<file path="config.mk">
export PLATFORM = ihp-sg13g2
export DESIGN_NAME = dcache_victim_buffer
export DESIGN_NICKNAME = d
export VERILOG_FILES = /design/src/rtl/dcache_victim_buffer.sv
export SDC_FILE = /design/constraint.sdc
export NUM_CORES = 2
export LEC_CHECK = 0
export ABC_AREA = 1
export BUFFER_PORTS_ARGS = -buffer_cell sg13g2_buf_2
export CAP_MARGIN = 0
export CORE_MARGIN = 20
export CORE_UTILIZATION = 35
export CTS_CLUSTER_SIZE = 5
export DETAILED_ROUTE_END_ITERATION = 10
export GPL_ROUTABILITY_DRIVEN = 0
export MAX_ROUTING_LAYER = Metal4
export PLACE_DENSITY = 0.55
export SYNTH_ARGS = -nofsm -noshare
export SYNTH_HDL_FRONTEND = slang
export SYNTH_SLANG_ARGS = --single-unit
</file>
<file path="constraint.sdc">
create_clock -name clock -period 2.3 [get_ports clock]
set_clock_uncertainty 0.1 [all_clocks]
set_input_delay 0.345 -clock clock [delete_from_list [all_inputs] [get_ports clock]]
set_output_delay 0.345 -clock clock [all_outputs]
set_load 0.005 [all_outputs]
</file>
<file path="src/rtl/dcache_victim_buffer.sv">
// Fully associative, age-ordered victim buffer with store merge, promotion and a one-entry
// writeback register. Optional eager drain of dirty entries: DCACHE_VB_EAGER_DRAIN_EN.
`ifndef DTAG_BITS
`define DTAG_BITS 16
`endif
`ifndef MEM_BLOCK_BITS
`define MEM_BLOCK_BITS 64
`endif

module dcache_victim_buffer #(
  parameter int DEPTH  = 4,
  parameter int NUM_RD = 2,
  parameter int TAG_W  = `DTAG_BITS,
  parameter int DATA_W = `MEM_BLOCK_BITS,
  localparam int CNT_W = $clog2(DEPTH + 1),
  localparam int NB    = DATA_W / 8
) (
  input  logic                     clock,
  input  logic                     reset,
  input  logic                     insert_valid,
  input  logic [TAG_W-1:0]         insert_tag,
  input  logic [DATA_W-1:0]        insert_data,
  input  logic                     insert_dirty,
  output logic                     insert_ready,
  input  logic [NUM_RD-1:0]        rd_valid,
  input  logic [NUM_RD*TAG_W-1:0]  rd_tag,
  output logic [NUM_RD-1:0]        rd_hit,
  output logic [NUM_RD*DATA_W-1:0] rd_data,
  input  logic                     store_valid,
  input  logic [TAG_W-1:0]         store_tag,
  input  logic [DATA_W-1:0]        store_data,
  input  logic [NB-1:0]            store_mask,
  input  logic                     promote_valid,
  input  logic [TAG_W-1:0]         promote_tag,
  output logic                     promote_hit,
  output logic [DATA_W-1:0]        promote_data,
  output logic                     promote_dirty,
  output logic                     wb_valid,
  output logic [TAG_W-1:0]         wb_tag,
  output logic [DATA_W-1:0]        wb_data,
  input  logic                     wb_ready,
  output logic [CNT_W-1:0]         count
);

  typedef enum logic {WB_IDLE, WB_PEND} wb_state_e;

  wb_state_e         state_q;
  logic [TAG_W-1:0]  tag_q   [DEPTH];
  logic [DATA_W-1:0] data_q  [DEPTH];
  logic              dirty_q [DEPTH];
  logic [CNT_W-1:0]  count_q;
  logic [TAG_W-1:0]  wb_tag_q;
  logic [DATA_W-1:0] wb_data_q;

  logic [TAG_W-1:0]  tag_m   [DEPTH], tag_d   [DEPTH];
  logic [DATA_W-1:0] data_m  [DEPTH], data_d  [DEPTH];
  logic              dirty_m [DEPTH], dirty_d [DEPTH];
  logic [CNT_W-1:0]  count_d;
  logic              full, displace, st_wb_hit, wb_ld, ins_collide;
  logic [TAG_W-1:0]  wb_ld_tag;
  logic [DATA_W-1:0] wb_ld_data, wb_merged;

  assign wb_valid = (state_q == WB_PEND);
  assign wb_tag   = wb_tag_q;
  assign wb_data  = wb_data_q;
  assign count    = count_q;

  // Lookups see pre-update state: same-cycle inserts miss, same-cycle stores are not visible.
  always_comb begin
    for (int r = 0; r < NUM_RD; r++) begin
      rd_hit[r] = 1'b0;
      rd_data[r*DATA_W +: DATA_W] = '0;
      if (rd_valid[r]) begin
        if (wb_valid && wb_tag_q == rd_tag[r*TAG_W +: TAG_W]) begin
          rd_hit[r] = 1'b1;
          rd_data[r*DATA_W +: DATA_W] = wb_data_q;
        end
        for (int i = 0; i < DEPTH; i++) begin
          if (i < int'(count_q) && tag_q[i] == rd_tag[r*TAG_W +: TAG_W]) begin
            rd_hit[r] = 1'b1;
            rd_data[r*DATA_W +: DATA_W] = data_q[i];
          end
        end
      end
    end
  end

  always_comb begin : p_next
    int cnt, cnt_n, st_idx, pr_idx, rem;
    cnt       = int'(count_q);
    full      = (cnt == DEPTH);
    tag_m     = tag_q;
    data_m    = data_q;
    dirty_m   = dirty_q;
    st_idx    = -1;
    pr_idx    = -1;
    st_wb_hit = 1'b0;
    wb_merged = wb_data_q;
    for (int i = 0; i < DEPTH; i++) begin
      if (store_valid && i < cnt && st_idx < 0 && tag_q[i] == store_tag) begin
        st_idx     = i;
        dirty_m[i] = 1'b1;
        for (int b = 0; b < NB; b++)
          if (store_mask[b]) data_m[i][8*b +: 8] = store_data[8*b +: 8];
      end
    end
    if (store_valid && st_idx < 0 && wb_valid && wb_tag_q == store_tag) begin
      st_wb_hit = 1'b1;
      for (int b = 0; b < NB; b++)
        if (store_mask[b]) wb_merged[8*b +: 8] = store_data[8*b +: 8];
    end
    for (int i = 0; i < DEPTH; i++)
      if (promote_valid && i < cnt && pr_idx < 0 && tag_q[i] == promote_tag) pr_idx = i;
    promote_hit   = (pr_idx >= 0);
    promote_data  = '0;
    promote_dirty = 1'b0;
    for (int i = 0; i < DEPTH; i++) begin
      if (i == pr_idx) begin
        promote_data  = data_m[i];
        promote_dirty = dirty_m[i];
      end
    end
    // Entry 0 dirtiness includes a same-cycle store so a merged line is never dropped.
    insert_ready = !(full && !promote_hit && dirty_m[0] && wb_valid && !wb_ready);
    displace     = insert_valid && insert_ready && full && !promote_hit;
    wb_ld        = displace && dirty_m[0];
    wb_ld_tag    = tag_m[0];
    wb_ld_data   = data_m[0];
`ifdef DCACHE_VB_EAGER_DRAIN_EN
    begin : eager
      int dr_idx;
      dr_idx = -1;
      for (int i = 0; i < DEPTH; i++)
        if (i < cnt && dirty_q[i] && dr_idx < 0) dr_idx = i;
      if (dr_idx >= 0 && (!wb_valid || wb_ready) && !displace &&
          dr_idx != st_idx && dr_idx != pr_idx) begin
        wb_ld = 1'b1;
        for (int i = 0; i < DEPTH; i++) begin
          if (i == dr_idx) begin
            wb_ld_tag  = tag_m[i];
            wb_ld_data = data_m[i];
            dirty_m[i] = 1'b0;
          end
        end
      end
    end
`endif
    rem     = promote_hit ? pr_idx : (displace ? 0 : DEPTH);
    tag_d   = tag_m;
    data_d  = data_m;
    dirty_d = dirty_m;
    for (int i = 0; i < DEPTH - 1; i++) begin
      if (i >= rem) begin
        tag_d[i]   = tag_m[i+1];
        data_d[i]  = data_m[i+1];
        dirty_d[i] = dirty_m[i+1];
      end
    end
    cnt_n = cnt - ((promote_hit || displace) ? 1 : 0);
    if (insert_valid && insert_ready) begin
      for (int i = 0; i < DEPTH; i++) begin
        if (i == cnt_n) begin
          tag_d[i]   = insert_tag;
          data_d[i]  = insert_data;
          dirty_d[i] = insert_dirty;
        end
      end
      cnt_n = cnt_n + 1;
    end
    count_d = CNT_W'(cnt_n);
  end

  always_ff @(posedge clock) begin
    if (reset) begin
      state_q   <= WB_IDLE;
      wb_tag_q  <= '0;
      wb_data_q <= '0;
      count_q   <= '0;
      for (int i = 0; i < DEPTH; i++) begin
        tag_q[i]   <= '0;
        data_q[i]  <= '0;
        dirty_q[i] <= 1'b0;
      end
    end else begin
      tag_q   <= tag_d;
      data_q  <= data_d;
      dirty_q <= dirty_d;
      count_q <= count_d;
      case (state_q)
        WB_IDLE: if (wb_ld) begin
          state_q   <= WB_PEND;
          wb_tag_q  <= wb_ld_tag;
          wb_data_q <= wb_ld_data;
        end
        WB_PEND: if (wb_ld) begin
          wb_tag_q  <= wb_ld_tag;
          wb_data_q <= wb_ld_data;
        end else if (wb_ready) begin
          state_q <= WB_IDLE;
        end else if (st_wb_hit) begin
          wb_data_q <= wb_merged;
        end
      endcase
    end
  end

  always_comb begin
    ins_collide = wb_valid && (wb_tag_q == insert_tag);
    for (int i = 0; i < DEPTH; i++)
      if (i < int'(count_q) && tag_q[i] == insert_tag) ins_collide = 1'b1;
  end

  a_insert_unique: assert property (@(posedge clock) disable iff (reset)
    insert_valid |-> !ins_collide);
  a_insert_hold: assert property (@(posedge clock) disable iff (reset)
    (insert_valid && !insert_ready) |=> insert_valid);

endmodule

</file>
==> metrics.txt <==
Syn Area/Cell=11.8 sq um; max_slew headroom=0.815; io pins=506; yosys warns=1; GRT busiest layer=Metal2; Register-to-Register Path Depth=26; Area growth, synth to finish=44.1%; WL per Instance=34.6 um; HPWL after DPL=229000 um; htree depth=4; Seq/Total Area, Yosys=0.297; fmax=0.324 GHz; number of port buffers=505; GRT Metal3 Usage=0.262; Max-cap violations=0; CP Data Arrival Time=2640 ps; CP Launch Type=register; area post-placement=87900 sq um; worst endpoint required time=1860 ps; crit share post-route=1.34; pin count of the biggest net entering global routing=17; Synth cell types=38; Cell Area, Synth=67200 sq um; endpoints failing hold=0; failing checks=fanout limit, setup timing; critical path class=register to output pin; GRT Metal4 Usage=0.00761; first-pass GRT wire length=384000 um; Via density=6.08; max-fanout violation count=1; Residual DRC=0; clk sinks=408; CTS Hold Bufs=0; total core area=190000 sq um; vias=48400; CP Capture Type=output pin; Fill cells=11600; Inserted Clock Buffers=99; hold path depth=3; First DRT Iteration DRCs=3819; CTS Buffer Depth=3; share of cells above drive strength 1=0.227; Initial DRT Pass Iterations=6; Worst Setup Slack, final=-789 ps; CTS Root Cell=buf_16; post-route ant nets=0; Metal2 usage=0.338; CP Max Fanout=4; Skew-Pair Late Insertion Delay=360 ps; Inst Count DP=7737; Die Height=478 um; shortest period the worst path allows=3090 ps; Cell Rows=115; P per Cell Area=241 nW/um^2; Worst Hold Class=input port to register; initial antenna violation count=4; Clk pin slew, worst setup/hold paths=20 ps; die width=478 um; Post-Layout Cell Count=7962; RSZ-0062 raised after global routing=yes; Tapcells=0; Synth Instances=5682; final wirelength=276000 um; Final Cell Area=96900 sq um; peak supply drop=12.3 mV; Slew Limit Fails=0; status=complete, but fails checks; vias in the first global route=46300; final setup vio count=603; die area=229000 sq um; GR Overflow Total=0; #FFs+latches synth=408; Initial Util=0.353; Slew @ Worst Pin=464 ps; Tot GR Track Use=0.207; worst reg-to-reg setup slack=-690 ps; leakage power=6480 nW; Final nets=8170; CTS tree=done
## flip-flops by register name, summed over array words and instances, names as in the netlist
register   flops
data_q       256
wb_ld_tag     16
wb_data       64
count          3
dirty_q        4
wb_valid       1
tag_m         48
wb_tag        16
## worst max-delay path, cell delays in order (launching register included)
cell      delay [ps]
dfrbpq_1         190
inv_2             70
buf_2            150
o21ai_1           90
nor4_1           210
nand2_2          120
nor4_2           290
buf_4            210
buf_16            80
nand2_2           60
buf_8            100
buf_8             80
buf_8             70
o21ai_1          110
buf_1            100
inv_1             40
o21ai_1           90
buf_2            130
buf_2             90
## final cells by class
class | instances | area (sq um) | share of cell area
Clock inverter | 1 | 7.26 | 0.0000749
Timing Repair Buffer | 2427 | 27800 | 0.287
Clock buffer | 113 | 5130 | 0.0529
Tie cell | 408 | 2960 | 0.0306
Multi-Input combinational cell | 4011 | 37500 | 0.387
Antenna cell | 4 | 21.8 | 0.000225
Inverter | 590 | 3390 | 0.0350
Sequential cell | 408 | 20100 | 0.207
## report_power, final
| group | internal [W] | switching, W |
|---|---|---|
| registers | 0.0100 | 0.000213 |
| clock network | 0.00711 | 0.00310 |
| logic | 0.00113 | 0.00170 |
| total | 0.0183 | 0.00501 |
## synthesized netlist by cell type
master | n | area, sq um
nor3_1 | 41 | 372
nand2_2 | 77 | 838
a21oi_2 | 55 | 798
xor2_1 | 59 | 856
nand4_1 | 46 | 501
buf_4 | 109 | 1580
nor2_2 | 3 | 32.7
o21ai_1 | 805 | 7300
nand2b_1 | 196 | 1780
nor4_1 | 32 | 348
and4_1 | 1 | 14.5
inv_1 | 560 | 3050
nand2_1 | 562 | 4080
nor2_1 | 568 | 4120
buf_2 | 149 | 1350
a21oi_1 | 969 | 8790
buf_16 | 8 | 363
nor2b_1 | 17 | 154
dfrbpq_1 | 408 | 20000
buf_1 | 343 | 2490
inv_8 | 2 | 36.3
a221oi_1 | 76 | 1100
nor3_2 | 3 | 49.0
a22oi_1 | 229 | 2480
nand3_1 | 162 | 1470
inv_4 | 5 | 54.4
and3_1 | 4 | 50.8
nor2b_2 | 1 | 12.7
tiehi | 1 | 7.26
or4_1 | 1 | 14.5
nand3b_1 | 6 | 76.2
or2_1 | 1 | 9.07
a21o_1 | 3 | 38.1
and2_1 | 7 | 63.5
xnor2_1 | 84 | 1220
inv_2 | 23 | 167
mux2_1 | 3 | 54.4
buf_8 | 63 | 1490
## cells in the final DEF (no fill, tap or decap), types with 317 or more instances in the layout
master and instances:
dfrbpq_1 371, buf_1 1116, o21ai_1 805, inv_1 540, nand2_1 521, tiehi 408
buf_8 317, nor2_1 558, a21oi_1 899, buf_2 762
## per-layer routing
metal	wire [um]	up-vias
Metal5	0	-
Metal2	123000	22400
Metal4	22000	0
Metal1	-	23500
Metal3	131000	2541
## final timing paths
kind	start	end
hold reg to reg	wb_tag[12]$_SDFFE_PP0P_	wb_tag[12]$_SDFFE_PP0P_
setup reg to reg	tag_m[14]$_SDFFE_PP0P_	data_q[111]$_SDFF_PP0_
hold / removal	insert_tag[7]	tag_m[7]$_SDFFE_PP0P_
setup / recovery	tag_m[14]$_SDFFE_PP0P_	promote_data[6]
## repair_timing
action                     4_1_cts  5_1_grt
setup buffers                  120       84
resized for setup              183      303
setup endpoints to repair      604      604
pin swaps                       74      217
## metrics by stage
stage | total power (W) | hold slack (ps) | worst slack (ps) | setup TNS (ps) | utilization
finish | 0.0233 | 98.2 | -789 | -184650 | 0.509
global route | 0.0239 | 8.28 | -964 | -283590 | 0.509
CTS | 0.0231 | 4.43 | -772 | -214570 | 0.498
detailed placement | 0.0129 | 208 | -875 | -248460 | 0.462
global placement | 0.0129 | 200 | -862 | -244860 | 0.462
floorplan | 0.0117 | 212 | 122 | 0 | -
## logic make-up after synthesis
| kind of cell | Yosys count | share of synthesized area |
|---|---|---|
| compound gates | 2137 | 0.305 |
| flops | 408 | 0.297 |
| buf+inv | 1262 | 0.157 |
| mux | 3 | 0.000810 |
| xor+xnor | 143 | 0.0309 |
| other cells | 1 | 0.000108 |
| simple gates | 1728 | 0.208 |
(Power assumes the default switching activity.)
